$ cat config.mk
export PLATFORM = ihp-sg13g2
export DESIGN_NAME = riscv_soft_ex_wb_buffer_flat
export DESIGN_NICKNAME = d
export VERILOG_FILES = /design/src/rtl/riscv_soft_ex_wb_buffer_if.sv /design/src/rtl/riscv_soft_ex_wb_buffer.sv /design/src/flat_wrapper.sv
export SDC_FILE = /design/constraint.sdc
export NUM_CORES = 1
export LEC_CHECK = 0
export BUFFER_PORTS_ARGS = -buffer_cell sg13g2_buf_1
export CORE_MARGIN = 24
export CORE_UTILIZATION = 44
export CTS_CLUSTER_DIAMETER = 80
export DETAILED_ROUTE_END_ITERATION = 12
export PLACE_DENSITY = 0.77
export SETUP_SLACK_MARGIN = 0.1
export SLEW_MARGIN = 20
export SYNTH_ARGS = -nofsm -noshare
export SYNTH_HDL_FRONTEND = slang
export SYNTH_SLANG_ARGS = --single-unit
$ cat constraint.sdc
create_clock -name clk -period 1.85 [get_ports clk]
set_input_delay 0.185 -clock clk [delete_from_list [all_inputs] [get_ports clk]]
set_output_delay 0.185 -clock clk [all_outputs]
set_load 0.03 [all_outputs]
$ cat src/rtl/riscv_soft_ex_wb_buffer_if.sv
// Execute-to-writeback link: ALU result capture, writeback handshake, flush
// and the two forwarding taps.
interface riscv_soft_ex_wb_buffer_if #(
  parameter int XPR_LEN    = 32,
  parameter int REG_ADDR_W = 5
);
  logic                  in_valid;
  logic                  in_ready;
  logic [XPR_LEN-1:0]    in_result;
  logic [REG_ADDR_W-1:0] in_rd;
  logic                  in_wen;
  logic                  flush;

  logic                  out_valid;
  logic                  out_ready;
  logic [XPR_LEN-1:0]    out_result;
  logic [REG_ADDR_W-1:0] out_rd;
  logic                  out_wen;

  logic                  byp0_valid;
  logic [REG_ADDR_W-1:0] byp0_rd;
  logic [XPR_LEN-1:0]    byp0_result;
  logic                  byp1_valid;
  logic [REG_ADDR_W-1:0] byp1_rd;
  logic [XPR_LEN-1:0]    byp1_result;

  modport master (
    output in_valid, in_result, in_rd, in_wen, flush, out_ready,
    input  in_ready, out_valid, out_result, out_rd, out_wen,
           byp0_valid, byp0_rd, byp0_result, byp1_valid, byp1_rd, byp1_result
  );

  modport slave (
    input  in_valid, in_result, in_rd, in_wen, flush, out_ready,
    output in_ready, out_valid, out_result, out_rd, out_wen,
           byp0_valid, byp0_rd, byp0_result, byp1_valid, byp1_rd, byp1_result
  );
endinterface

$ cat src/rtl/riscv_soft_ex_wb_buffer.sv
// Two-entry skid buffer between the integer ALU and writeback; both held
// entries are exported as forwarding sources.
//
// state | meaning
// EMPTY | no entry held
// ONE   | head valid, skid empty
// FULL  | head and skid valid; in_ready low
module riscv_soft_ex_wb_buffer #(
  parameter int XPR_LEN    = 32,
  parameter int REG_ADDR_W = 5
) (
  input logic                      clk,
  input logic                      reset,
  riscv_soft_ex_wb_buffer_if.slave bus
);

  typedef enum logic [1:0] {
    EMPTY = 2'd0,
    ONE   = 2'd1,
    FULL  = 2'd2
  } state_t;

  state_t state, state_nxt;

  logic [XPR_LEN-1:0]    head_result, skid_result;
  logic [REG_ADDR_W-1:0] head_rd, skid_rd;
  logic                  head_wen, skid_wen;
  logic                  head_valid, skid_valid;

  logic acc, deq, in_wen_eff;
  logic load_head_in, load_head_skid, load_skid;

  assign head_valid = (state == ONE) || (state == FULL);
  assign skid_valid = (state == FULL);

  // in_ready comes straight from the state register, so it is registered
  assign bus.in_ready = !skid_valid;
  assign acc          = bus.in_valid && bus.in_ready;
  assign deq          = head_valid && bus.out_ready;

  // x0 is never written back nor forwarded
  assign in_wen_eff = bus.in_wen && (bus.in_rd != '0);

  always_ff @(posedge clk or posedge reset) begin
    if (reset) begin
      state <= EMPTY;
    end else begin
      state <= state_nxt;
    end
  end

  always_comb begin
    state_nxt      = state;
    load_head_in   = 1'b0;
    load_head_skid = 1'b0;
    load_skid      = 1'b0;
    unique case (state)
      EMPTY: begin
        if (acc) begin
          state_nxt    = ONE;
          load_head_in = 1'b1;
        end
      end
      ONE: begin
        if (acc && !deq) begin
          state_nxt = FULL;
          load_skid = 1'b1;
        end else if (acc && deq) begin
          load_head_in = 1'b1;
        end else if (deq) begin
          state_nxt = EMPTY;
        end
      end
      FULL: begin
        if (deq) begin
          state_nxt      = ONE;
          load_head_skid = 1'b1;
        end
      end
      default: state_nxt = EMPTY;
    endcase
    // Data loads may still happen on a flush; only the valid state matters
    if (bus.flush) begin
      state_nxt = EMPTY;
    end
  end

  always_ff @(posedge clk or posedge reset) begin
    if (reset) begin
      head_result <= '0;
      head_rd     <= '0;
      head_wen    <= 1'b0;
    end else if (load_head_in) begin
      head_result <= bus.in_result;
      head_rd     <= bus.in_rd;
      head_wen    <= in_wen_eff;
    end else if (load_head_skid) begin
      head_result <= skid_result;
      head_rd     <= skid_rd;
      head_wen    <= skid_wen;
    end
  end

  always_ff @(posedge clk or posedge reset) begin
    if (reset) begin
      skid_result <= '0;
      skid_rd     <= '0;
      skid_wen    <= 1'b0;
    end else if (load_skid) begin
      skid_result <= bus.in_result;
      skid_rd     <= bus.in_rd;
      skid_wen    <= in_wen_eff;
    end
  end

  assign bus.out_valid  = head_valid;
  assign bus.out_result = head_result;
  assign bus.out_rd     = head_rd;
  assign bus.out_wen    = head_wen;

  assign bus.byp0_valid  = head_valid && head_wen;
  assign bus.byp0_rd     = head_rd;
  assign bus.byp0_result = head_result;

  assign bus.byp1_valid  = skid_valid && skid_wen;
  assign bus.byp1_rd     = skid_rd;
  assign bus.byp1_result = skid_result;

endmodule

$ cat src/flat_wrapper.sv
// flat-port wrapper written by rule: the top's interface ports become plain ports
module riscv_soft_ex_wb_buffer_flat 
#(
  parameter int XPR_LEN    = 32,
  parameter int REG_ADDR_W = 5
)
  (clk, reset, bus_in_valid, bus_in_result, bus_in_rd, bus_in_wen, bus_flush, bus_out_ready, bus_in_ready, bus_out_valid, bus_out_result, bus_out_rd, bus_out_wen, bus_byp0_valid, bus_byp0_rd, bus_byp0_result, bus_byp1_valid, bus_byp1_rd, bus_byp1_result);
  riscv_soft_ex_wb_buffer_if #(.XPR_LEN(XPR_LEN), .REG_ADDR_W(REG_ADDR_W)) bus_i ();
  input logic clk;
  input logic reset;
  input wire logic [$bits(bus_i.in_valid)-1:0] bus_in_valid;
  input wire logic [$bits(bus_i.in_result)-1:0] bus_in_result;
  input wire logic [$bits(bus_i.in_rd)-1:0] bus_in_rd;
  input wire logic [$bits(bus_i.in_wen)-1:0] bus_in_wen;
  input wire logic [$bits(bus_i.flush)-1:0] bus_flush;
  input wire logic [$bits(bus_i.out_ready)-1:0] bus_out_ready;
  output wire logic [$bits(bus_i.in_ready)-1:0] bus_in_ready;
  output wire logic [$bits(bus_i.out_valid)-1:0] bus_out_valid;
  output wire logic [$bits(bus_i.out_result)-1:0] bus_out_result;
  output wire logic [$bits(bus_i.out_rd)-1:0] bus_out_rd;
  output wire logic [$bits(bus_i.out_wen)-1:0] bus_out_wen;
  output wire logic [$bits(bus_i.byp0_valid)-1:0] bus_byp0_valid;
  output wire logic [$bits(bus_i.byp0_rd)-1:0] bus_byp0_rd;
  output wire logic [$bits(bus_i.byp0_result)-1:0] bus_byp0_result;
  output wire logic [$bits(bus_i.byp1_valid)-1:0] bus_byp1_valid;
  output wire logic [$bits(bus_i.byp1_rd)-1:0] bus_byp1_rd;
  output wire logic [$bits(bus_i.byp1_result)-1:0] bus_byp1_result;
  assign bus_i.in_valid = bus_in_valid;
  assign bus_i.in_result = bus_in_result;
  assign bus_i.in_rd = bus_in_rd;
  assign bus_i.in_wen = bus_in_wen;
  assign bus_i.flush = bus_flush;
  assign bus_i.out_ready = bus_out_ready;
  assign bus_in_ready = bus_i.in_ready;
  assign bus_out_valid = bus_i.out_valid;
  assign bus_out_result = bus_i.out_result;
  assign bus_out_rd = bus_i.out_rd;
  assign bus_out_wen = bus_i.out_wen;
  assign bus_byp0_valid = bus_i.byp0_valid;
  assign bus_byp0_rd = bus_i.byp0_rd;
  assign bus_byp0_result = bus_i.byp0_result;
  assign bus_byp1_valid = bus_i.byp1_valid;
  assign bus_byp1_rd = bus_i.byp1_rd;
  assign bus_byp1_result = bus_i.byp1_result;
  riscv_soft_ex_wb_buffer #(.XPR_LEN(XPR_LEN), .REG_ADDR_W(REG_ADDR_W)) u_core (.clk(clk), .reset(reset), .bus(bus_i));
endmodule
# --- Yosys cells after proc, flatten, opt, wreduce, memory -nomap -nowiden ---
# Cells that the tools add are included.
totals:
  output_inout_bits: 116
  word_cells: 48
  register_bits: 78
classes:
  n_reduce_logical: 14
  n_mux: 21
  n_eq_ne: 6
op_table:
  columns: ["cell", "n"]
  rows:
  - ["$mux W32", 2]
  - ["$mux W2", 6]
  - ["$mux W5", 2]
  - ["$mux W1", 9]
  - ["$logic_and A1 B1 Y1", 7]
  - ["$pmux W2 S3", 1]
  - ["$reduce_bool A5 Y1", 1]
  - ["$ne A4 B3 Y1 const B", 1]
  - ["$ne A4 B4 Y1 const B", 1]
  - ["$reduce_and A4 Y1", 1]
  - ["$ne A3 B2 Y1 const B", 1]
  - ["$ne A3 B3 Y1 const B", 1]
  - ["$eq A2 B1 Y1 const B", 1]
  - ["$eq A2 B2 Y1 const B", 1]
  - ["$logic_not A1 Y1", 2]
  - ["$logic_not A2 Y1", 1]
  - ["$pmux W1 S2", 1]
  - ["$reduce_bool A2 Y1", 1]
  - ["$logic_or A1 B1 Y1", 1]

# --- Longest topological paths before layout ---
# Gate-level depths: netlist (run 1).
logic_depth:
  depth_word: 8
  ltp_mapped: 7
  ltp_nobuf: 4

# --- Worst setup path after synthesis (run 1) ---
# No wires, ideal clock.
synth_path:
  path_kind: "register to register"
  start: "register u_core.state[1]"
  end: "register u_core.head_result[1] (netlist: u_core.bus.byp0_result[1])"
  path_stages_with_launch: 8
  setup_ps: 126
  setup_slack_ps: 902
  synth_period_minus_slack_ps: 948
  t_arrival_ps: 821
  cell_sequence: "dfrbpq_1 > nor2b_2 > and2_1 > buf_2 > buf_4 > buf_4 > a22oi_1 > o21ai_1"
synth_between:
  elab_chain_len: 8
synth_rtl:
  columns: ["item", "line_no", "rtl"]
  rows:
  - ["start: declaration", "riscv_soft_ex_wb_buffer.sv:23", "state_t state, state_nxt;"]
  - ["start signal: assignment", "riscv_soft_ex_wb_buffer.sv:48", "state <= state_nxt;"]
  - ["$eq A2 B2 Y1 / $eq A2 B1 Y1 (equally long branches)", "riscv_soft_ex_wb_buffer.sv:33, riscv_soft_ex_wb_buffer.sv:34, riscv_soft_ex_wb_buffer.sv:57", null]
  - ["$logic_not A1 Y1 / $logic_or A1 B1 Y1 (equally long branches)", "riscv_soft_ex_wb_buffer.sv:37, riscv_soft_ex_wb_buffer.sv:33", null]
  - ["$logic_and A1 B1 Y1 (on tied branches)", "riscv_soft_ex_wb_buffer.sv:38, riscv_soft_ex_wb_buffer.sv:39", null]
  - ["$logic_and A1 B1 Y1 / $logic_not A1 Y1 (equally long branches)", "riscv_soft_ex_wb_buffer.sv:68, riscv_soft_ex_wb_buffer.sv:65", null]
  - ["$mux W1 / $logic_and A1 B1 Y1 (equally long branches)", "riscv_soft_ex_wb_buffer.sv:68, riscv_soft_ex_wb_buffer.sv:65", null]
  - ["$mux W1", "riscv_soft_ex_wb_buffer.sv:65", "if (acc && !deq) begin"]
  - ["$pmux W1 S2", "riscv_soft_ex_wb_buffer.sv:57", "unique case (state)"]
  - ["$mux W32 / $reduce_bool A2 Y1 (equally long branches)", null, null]
  - ["end signal: assignment", "riscv_soft_ex_wb_buffer.sv:94", "head_result <= bus.in_result;"]
  - ["end signal: assignment", "riscv_soft_ex_wb_buffer.sv:98", "head_result <= skid_result;"]
  - ["end: declaration", "riscv_soft_ex_wb_buffer.sv:25", "logic [XPR_LEN-1:0] head_result, skid_result;"]
# Parallel ways exist; a longest one is shown, timed or not.
# A chain may end at the register's enable or synchronous reset.

# --- Final worst setup path (run 1) ---
layout_path:
  start: "register u_core.state[1]"
  end: "register u_core.head_result[15] (netlist: u_core.bus.byp0_result[15])"
# The elaborated chain is that of the path after synthesis.

==> results by group, run 1 <==
Global routing
  • Vias in the first global route: 2877
  • Gr ovfl total: 0
  • Initial antenna violation count: 0
  • GR Util All Layers: 0.0745
  • First-pass GRT wire length: 22.8 mm
  • Largest net degree at the start of global routing: 17

Die
  • Tapcells: 0
  • Die X: 168 µm
  • FP Rows: 31
  • DIE HEIGHT: 168 µm
  • Starting Density: 0.451
  • Die ar.: 28200 µm²
  • Core Box Area: 14000 µm²
  • Io pins: 159

Timing
  • Max-Slew Margin vs Limit: 0.901
  • Fin crit share: 0.747
  • Setup violators final: 0
  • Max-fanout violation count: 1
  • Fmax: 0.724 GHz
  • Clk_skew: 0.00507 ns
  • Post-layout min period: 1.38 ns
  • Measured slew at the worst slew-check pin: 0.248 ns
  • Max Slew Vio Count: 0
  • TNS Setup: 0 ns
  • Final hold vios: 0
  • RSZ-0062 raised after global routing: no

Setup path
  • CP startpoint kind: flip-flop
  • R2r setup slk: 0.47 ns
  • Data arrival time of the worst path: 1.59 ns
  • CP max stage delay: 0.24 ns
  • Critical-path maximum fanout: 8
  • WP data required: 2.06 ns
  • Critical path, cell by cell: nor2b_2 > and2_1 > buf_1 > buf_2 > buf_1 > a22oi_1 > o21ai_1
  • Worst reg2reg path depth: 7
  • Crit-path slowest cell: dfrbpq_1
  • CP Class: reg2reg
  • Most used cell, CP: buf_1
  • Setup crit end kind: flip-flop

Final layout
  • Final-layout fill cell count: 789
  • Fin area: 7540 µm²
  • Area grow syn2layout: 19.4%
  • N_diodes: 0
  • Post-layout util: 0.538
  • Finished Layout Cells: 465
  • Share of cells above drive strength 1: 0.0581
  • Final nets: 508

Clocking
  • TritonCTS clock tree: done
  • Clock latency on the worst-skew pair: 0.34 ns
  • Max Buffers Root-to-Sink: 2
  • H-tree levels: 4
  • CTS clock-pin slew for the worst setup and hold paths: 0.04 ns
  • Clk sinks: 78
  • Post_cts resized: 0
  • Hold-fix buffers at CTS: 1
  • Total CTS buffers: 17
  • Setup repair bufs after CTS: 0
  • Clock root cell: buf_4

Power
  • LEAKAGE: 445 nW
  • Seq pwr share: 0.574
  • Part of the power in combinational logic: 0.206
  • PD cells: 661 nW/µm²
  • Worst VDD drop: 0.00844 V
  • Switching Fraction: 0.263
  • Internal: 3.67 mW
  • Switching power: 1.31 mW
  • Clk pwr share: 0.221

Route
  • Post-route ant nets: 0
  • Post-Route WL: 15.3 mm
  • Metal2 WL: 8.88 mm
  • Post-DR wirelength/cell: 32.9 µm
  • Metal3 WL: 6.30 mm
  • DRT iter0 DRCs: 181
  • Total number of vias: 2676
  • Detail Route Metal4 WL: 123 µm
  • Drt first pass iters: 4
  • Number of remaining DRC errors: 0
  • Drt via density: 5.75

Placed design
  • Cells after DPL: 445
  • Port Buf Inserts: 158
  • Placed Instance Area: 7120 µm²
  • Post-DP HPWL: 12.4 mm
  • RePlAce Congestion: 0.565

Synthesis
  • #FFs+latches synth: 78
  • Synth unique cells: 22
  • Ys Warns: 1
  • Most frequent cell after synthesis: dfrbpq_1
  • Post-Synthesis Cells: 308
  • Post-synth top flop: dfrbpq_1
  • Synth top area share: 0.605
  • Syn_nets: 351
  • Synthesized area: 6310 µm²
  • Post-synthesis sequential area ratio: 0.605
  • Top cell type by total area after synthesis: dfrbpq_1
  • Mean Syn Cell Area: 20.5 µm²
  • Top post-synthesis cells by area: dfrbpq_1, mux2_1, a22oi_1
  • Synth cell count leaders: dfrbpq_1, buf_1, inv_1

Run status
  • Failing checks: max-fanout violations
  • Status: finished, violations left

Run
  • Maxcap violations: 0

Hold path
  • Min-delay worst type: in2reg
  • Hold Crit Depth: 2
==> cells by family after synthesis <==
group	share of synthesized area
AOI/OAI and AO/OA	0.126
xor gates and xnor gates	0.00230
DFF	0.605
and+or+nand+nor	0.0244
muxes	0.109
buffers and inverters	0.133
==> through the flow <==
step / setup slack [ns] / hold WS (ns) / total power [mW]
6_report: 0.468 / 0.0282 / 4.99
3_3_place_gp: 0.521 / 0.294 / 3.89
4_1_cts: 0.483 / 0.0118 / 5.03
5_1_grt: 0.363 / 0.0134 / 5.19
3_5_place_dp: 0.439 / 0.302 / 3.92
2_1_floorplan: 0.103 / 0.238 / 3.59
==> area by class of cell <==
type | count | area (µm²) | area share
timing repair buffer | 193 | 1440 | 0.190
inverter | 41 | 223 | 0.0296
sequential | 78 | 3820 | 0.507
multi-input combinational | 134 | 1660 | 0.220
clock buffer | 17 | 392 | 0.0520
clock inverter | 2 | 10.9 | 0.00144
==> worst max-delay path: cells and delay by family (launching register included) <==
kind | cells | cell delay (ns)
buffers and inverters | 3 | 0.52
and+or+nand+nor | 2 | 0.33
DFF | 1 | 0.24
AOI/OAI and AO/OA | 2 | 0.16
==> worst paths after layout <==
| check | endpoint | startpoint |
|---|---|---|
| setup reg to reg | u_core.bus.byp0_result[15]$_DFFE_PP0P_ | u_core.state[1]$_DFFE_PP0P_ |
| max in group asynchronous | u_core.bus.byp0_result[2]$_DFFE_PP0P_ | reset |
| setup / recovery | u_core.bus.byp0_result[15]$_DFFE_PP0P_ | u_core.state[1]$_DFFE_PP0P_ |
| min in group asynchronous | u_core.bus.byp1_result[24]$_DFFE_PP0P_ | reset |
| hold / removal | u_core.state[1]$_DFFE_PP0P_ | bus_out_ready |
| hold reg to reg | u_core.bus.byp0_result[27]$_DFFE_PP0P_ | u_core.bus.byp0_result[27]$_DFFE_PP0P_ |
==> registers in the layout, indices dropped and copies added (netlist names) <==
| register | cells |
|---|---|
| u_core.bus.byp1_result | 32 |
| u_core.state | 2 |
| u_core.skid_wen | 1 |
| u_core.bus.byp0_rd | 5 |
| u_core.bus.byp0_result | 32 |
| u_core.bus.byp1_rd | 5 |
| u_core.bus.out_wen | 1 |
==> placed cells by master (no fill, tap or decap) <==
cell type      count
buf_2              5
or2_1              2
and2_1             3
xor2_1             1
nor2b_2            3
o21ai_1           39
inv_1             43
nand2b_2           1
buf_4              1
dlygate4sd3_1      1
a221oi_1           1
a22oi_1           37
nor2_1             1
nand2_1            1
dfrbpq_1          78
mux2_1            38
or4_1              1
nor3_1             2
a21oi_1            3
nand2b_1           1
buf_8             17
buf_1            186
==> routing by layer <==
| metal | GRT usage | vias up | share of wire |
|---|---|---|---|
| Metal3 | 0.105 | 29 | 0.41 |
| Metal2 | 0.203 | 1261 | 0.58 |
| Metal1 | - | 1386 | - |
| Metal5 | 0 | - | 0 |
| Metal4 | 0.000476 | 0 | 0.0080 |
==> power by group through the flow <==
stage	Clock (mW)	Combinational, mW	Sequential, mW
after floorplan	0	0.430	3.16
after global placement	0	1.03	2.87
after detailed placement	0	1.04	2.88
after CTS	1.12	1.05	2.86
after global routing	1.19	1.10	2.90
final	1.10	1.03	2.86
Power figures use the tool's default switching activity.
==> run 2: changes to the inputs <==
Settings changed: CORE_UTILIZATION 44 to 49, PLACE_DENSITY 0.77 to 0.82.
Clock period 1.85 ns to 1.31 ns, I/O delays scaled along.
==> results by group, run 2 (synthesis gave the netlist of run 1 again) <==
Run status
  • Status: finished, violations left
  • Failing checks: max-fanout violations

Global routing
  • GR Util All Layers: 0.0806
  • Initial antenna violation count: 0
  • Gr ovfl total: 0
  • Vias in the first global route: 2943
  • First-pass GRT wire length: 22.8 mm
  • Largest net degree at the start of global routing: 17

Clocking
  • Clk sinks: 78
  • Total CTS buffers: 17
  • Clock latency on the worst-skew pair: 0.33 ns
  • CTS clock-pin slew for the worst setup and hold paths: 0.03 ns
  • H-tree levels: 4
  • Max Buffers Root-to-Sink: 2
  • TritonCTS clock tree: done
  • Clock root cell: buf_4

Hold path
  • Hold Crit Depth: 2
  • Min-delay worst type: in2reg
  • Hold_sp: bus_in_result[18]
  • Hold Crit Endpoint: u_core.bus.byp1_result[18]$_DFFE_PP0P_

Timing
  • Post-layout min period: 1.16 ns
  • RSZ-0062 raised after global routing: yes
  • Fmax: 0.859 GHz
  • Max Slew Vio Count: 0
  • Final hold vios: 0
  • Max-Slew Margin vs Limit: 0.907
  • TNS Setup: 0 ns
  • Clk_skew: 0.00258 ns
  • Max-fanout violation count: 1
  • PnR worst setup slack: 0.146 ns
  • Fin crit share: 0.889
  • Setup violators final: 0
  • Measured slew at the worst slew-check pin: 0.233 ns

Power
  • Seq pwr share: 0.572
  • Clk pwr share: 0.213
  • Part of the power in combinational logic: 0.215
  • Switching power: 1.82 mW
  • PD cells: 869 nW/µm²
  • Internal: 5.25 mW
  • Switching Fraction: 0.257
  • Worst VDD drop: 0.0133 V
  • LEAKAGE: 328 nW

Setup path
  • WP data required: 1.18 ns
  • CP startpoint kind: flip-flop
  • Critical path, cell by cell: xor2_1 > buf_1 > buf_1
  • Reg-to-reg endpoint: u_core.bus.byp0_result[17]$_DFFE_PP0P_
  • Setup crit end kind: primary output
  • R2r setup slk: 0.24 ns
  • Critical-path maximum fanout: 5
  • RR Startpoint: u_core.state[0]$_DFFE_PP0P_
  • Crit-path slowest cell: dfrbpq_1
  • Buf/Inv on CP: 2
  • Data arrival time of the worst path: 1.03 ns
  • CP top delay family: buffers and inverters
  • CP max stage delay: 0.24 ns
  • Most used cell, CP: buf_1
  • CP Class: reg2out
  • Worst reg2reg path depth: 6

Final layout
  • Fin area: 8130 µm²
  • Post-layout util: 0.655
  • N_diodes: 0
  • Commonest non-fill, non-tap cell in the layout: buf_1
  • Final-layout fill cell count: 603
  • Finished Layout Cells: 503
  • Share of cells above drive strength 1: 0.0815
  • Final nets: 546
  • Area grow syn2layout: 28.8%
  • Most frequent cells in the layout: buf_1, dfrbpq_1, inv_1

Placed design
  • RePlAce Congestion: 0.555
  • Placed Instance Area: 7220 µm²
  • Post-DP HPWL: 12.2 mm
  • Port Buf Inserts: 158
  • Cells after DPL: 454
  • Pre-CTS setup slack: 0.180 ns

Die
  • Tapcells: 0
  • DIE HEIGHT: 162 µm
  • Die ar.: 26100 µm²
  • Die X: 162 µm
  • Starting Density: 0.508
  • Io pins: 159
  • FP Rows: 29
  • Core Box Area: 12400 µm²

Route
  • Drt via density: 5.68
  • DRT iter0 DRCs: 221
  • Drt first pass iters: 4
  • Number of remaining DRC errors: 0
  • Post-Route WL: 15.5 mm
  • Total number of vias: 2858
  • Post-route ant nets: 0
  • Post-DR wirelength/cell: 30.9 µm

Run
  • Maxcap violations: 0
run 2: changes by cell type in the layout (fill, tap and decap cells not counted), moves of 2 or more:
| cell | previous run | this run |
|---|---|---|
| dlygate4sd3_1 | 1 | 29 |
| buf_2 | 5 | 12 |
| buf_4 | 1 | 5 |
| buf_1 | 186 | 184 |
run 2: worst max-delay path by stage:
| stage | from | end | depth (start not counted) |
|---|---|---|---|
| 4_1_cts | u_core.state[0]$_DFFE_PP0P_ | bus_byp0_valid | 3 |
| 3_3_place_gp | bus_in_valid | u_core.bus.byp1_result[0]$_DFFE_PP0P_ | 6 |
| 5_1_grt | u_core.state[0]$_DFFE_PP0P_ | bus_out_valid | 3 |
| 3_5_place_dp | bus_out_ready | u_core.bus.byp0_result[17]$_DFFE_PP0P_ | 7 |
| 6_report | u_core.state[0]$_DFFE_PP0P_ | bus_out_valid | 3 |
| 2_1_floorplan | reset | u_core.bus.byp0_rd[0]$_DFFE_PP0P_ | 1 |
run 2: worst register-to-register path, stage delays in order (launching register included):
cell and delay [ns]:
dfrbpq_1 0.24, nand2b_2 0.10, and2_1 0.10, or2_1 0.13, buf_2 0.14, buf_4 0.12
o21ai_1 0.10
run 2: repair_timing:
action                                 CTS  global route
endpoints found under the hold margin   18            11
hold buffers                            18            11
setup buffers                            0             1
setup endpoints to repair                0            16
gates resized for setup                  0             8
run 2: per-stage QoR:
stage	total power [mW]	hold slack (ns)
floorplan	5.06	0.184
global placement	5.50	0.267
detailed placement	5.55	0.284
CTS	7.09	0.000878
global route	7.36	0.0000533
finish	7.07	0.0115
run 2: per-layer routing:
layer	vias to the layer above	share of wire	global-route usage	wire length, µm
Metal4	0	0.034	0.00450	527
Metal3	93	0.39	0.109	6030
Metal5	-	0	0	0
Metal2	1296	0.58	0.223	8960
Metal1	1469	-	-	-
run 2: area by class of cell:
cell class,instances,area (µm²),share of cell area
clock buffer,17,392,0.0482
inverter,41,225,0.0277
clock inverter,2,10.9,0.00134
multi-input combinational,134,1660,0.204
sequential,78,3820,0.470
timing repair buffer,231,2020,0.249
run 2: power by group through the flow:
stage	Sequential (mW)	Combinational, mW	Clock (mW)
finish	4.04	1.52	1.51
global route	4.10	1.63	1.63
CTS	4.04	1.51	1.53
detailed placement	4.07	1.48	0
global placement	4.05	1.45	0
floorplan	4.46	0.607	0
==> run 3: changes to the inputs <==
Settings changed: ABC_AREA set to 1.
==> results by group, run 3 <==
Global routing
  • Gr ovfl total: 0
  • GR Util All Layers: 0.0841
  • First-pass GRT wire length: 24.0 mm
  • Largest net degree at the start of global routing: 17
  • Vias in the first global route: 3130
  • Initial antenna violation count: 0

Synthesis
  • Syn_nets: 362
  • Synth unique cells: 22
  • Top cell type by total area after synthesis: dfrbpq_1
  • Mean Syn Cell Area: 19.9 µm²
  • Synth top area share: 0.601
  • #FFs+latches synth: 78
  • Synthesized area: 6360 µm²
  • Post-synthesis sequential area ratio: 0.601
  • Top post-synthesis cells by area: dfrbpq_1, mux2_1, a22oi_1
  • Most frequent cell after synthesis: dfrbpq_1
  • Post-synth top flop: dfrbpq_1
  • Ys Warns: 1
  • Synth cell count leaders: dfrbpq_1, inv_1, buf_1
  • Post-Synthesis Cells: 319

Final layout
  • Share of cells above drive strength 1: 0.0706
  • Most frequent cells in the layout: buf_1, dfrbpq_1, inv_1
  • Finished Layout Cells: 524
  • Area grow syn2layout: 29.3%
  • Final nets: 567
  • Post-layout util: 0.659
  • N_diodes: 0
  • Commonest non-fill, non-tap cell in the layout: buf_1

Die
  • Starting Density: 0.510
  • DIE HEIGHT: 162 µm
  • Die ar.: 26200 µm²
  • FP Rows: 29
  • Tapcells: 0
  • Die X: 162 µm
  • Core Box Area: 12500 µm²
  • Io pins: 159

Run status
  • Failing checks: max-fanout violations
  • Status: finished, violations left

Timing
  • Max Slew Vio Count: 0
  • Fmax: 0.918 GHz
  • Fin crit share: 0.831
  • Max-fanout violation count: 1
  • Post-layout min period: 1.09 ns
  • Max-Slew Margin vs Limit: 0.906
  • Final hold vios: 0
  • Setup violators final: 0
  • TNS Setup: 0 ns
  • RSZ-0062 raised after global routing: no
  • Hold WS: 0.0158 ns
  • Measured slew at the worst slew-check pin: 0.235 ns
  • Clk_skew: 0.00428 ns
  • PnR worst setup slack: 0.221 ns

Setup path
  • Buf/Inv on CP: 2
  • Crit-path slowest cell: buf_1
  • Setup crit end kind: flip-flop
  • CP startpoint kind: flip-flop
  • CP top delay family: buffers and inverters
  • Most used cell, CP: nand2_2
  • Critical path, cell by cell: inv_4 > nand2_2 > nand2_2 > nor2_2 > buf_1 > a22oi_1 > o21ai_1
  • Data arrival time of the worst path: 1.28 ns
  • CP max stage delay: 0.23 ns
  • CP Class: reg2reg
  • Critical-path maximum fanout: 8
  • WP data required: 1.51 ns

Hold path
  • Min-delay worst type: in2reg

Run
  • Maxcap violations: 0

Route
  • DRT iter0 DRCs: 177
  • Post-route ant nets: 0
  • Number of remaining DRC errors: 0
  • Post-DR wirelength/cell: 31.1 µm
  • Drt via density: 5.74
  • Drt first pass iters: 4
  • Post-Route WL: 16.3 mm
  • Total number of vias: 3010

Placed design
  • RePlAce Congestion: 0.572
  • Cells after DPL: 468
  • Post-DP HPWL: 12.6 mm
  • Port Buf Inserts: 158
  • Pre-CTS setup slack: 0.145 ns

Clocking
  • Clock latency on the worst-skew pair: 0.33 ns
  • Max Buffers Root-to-Sink: 2
  • H-tree levels: 4
  • Clk sinks: 78
  • CTS clock-pin slew for the worst setup and hold paths: 0.03 ns
  • TritonCTS clock tree: done
  • Clock root cell: buf_4
  • Total CTS buffers: 17

Power
  • PD cells: 1050 nW/µm²
  • Worst VDD drop: 0.0104 V
  • LEAKAGE: 333 nW
run 3: what timing repair did:
action | CTS | global route
setup buffers | 2 | 4
endpoints found under the setup margin | 1 | 38
pin swaps | 1 | 4
endpoints found under the hold margin | 29 | 6
hold buffers | 25 | 6
resized for setup | 0 | 5
run 3: final timing paths:
| check | start | to | slack, ns | depth (start not counted) |
|---|---|---|---|---|
| worst max-delay path | u_core.state[0]$_DFFE_PP0P_ | u_core.bus.byp0_result[9]$_DFFE_PP0P_ | 0.22 | 7 |
| worst min-delay path | bus_in_result[19] | u_core.bus.byp1_result[19]$_DFFE_PP0P_ | 0.02 | 2 |
| worst max register to register | u_core.state[0]$_DFFE_PP0P_ | u_core.bus.byp0_result[9]$_DFFE_PP0P_ | 0.22 | 7 |
| worst min register to register | u_core.bus.byp0_result[12]$_DFFE_PP0P_ | u_core.bus.byp0_result[12]$_DFFE_PP0P_ | 0.31 | 2 |
| max in group asynchronous | reset | u_core.bus.byp1_result[26]$_DFFE_PP0P_ | 0.81 | 4 |
| min in group asynchronous | reset | u_core.bus.byp0_result[19]$_DFFE_PP0P_ | 0.09 | 2 |
run 3: area by class of cell:
| type | count | area, µm² |
|---|---|---|
| Timing Repair Buffer | 239 | 2040 |
| Fill cell | 573 | 4250 |
| Inverter | 47 | 276 |
| Sequential cell | 78 | 3820 |
| Multi-Input combinational cell | 141 | 1670 |
| Clock inverter | 2 | 10.9 |
| Clock buffer | 17 | 392 |
run 3: per-layer routing:
layer	track usage	up-vias	wire, µm
Metal4	0.00241	0	473
Metal1	-	1521	-
Metal3	0.119	68	6880
Metal2	0.227	1421	8950
Metal5	0	-	0
run 3: logic make-up (layout without fill, tap and decap cells):
kind of cell | count (synthesis) | after routing | share of synthesized area
mux | 36 | 36 | 0.103
buf+inv | 100 | 305 | 0.136
simple gates | 24 | 24 | 0.0334
flops | 78 | 78 | 0.601
xor+xnor | 1 | 1 | 0.00228
compound gates | 80 | 80 | 0.125
run 3: metrics by stage:
step	total power, mW	instance area [µm²]
2_1_floorplan	6.29	6360
3_3_place_gp	6.96	7260
3_5_place_dp	7.05	7260
4_1_cts	8.64	8080
5_1_grt	8.99	8220
6_report	8.61	8220
run 3: where the power goes:
group	total (mW)	internal [mW]	switching [mW]
Clock	1.54	0.924	0.612
Sequential	4.69	4.29	0.395
Combinational	2.39	0.770	1.62
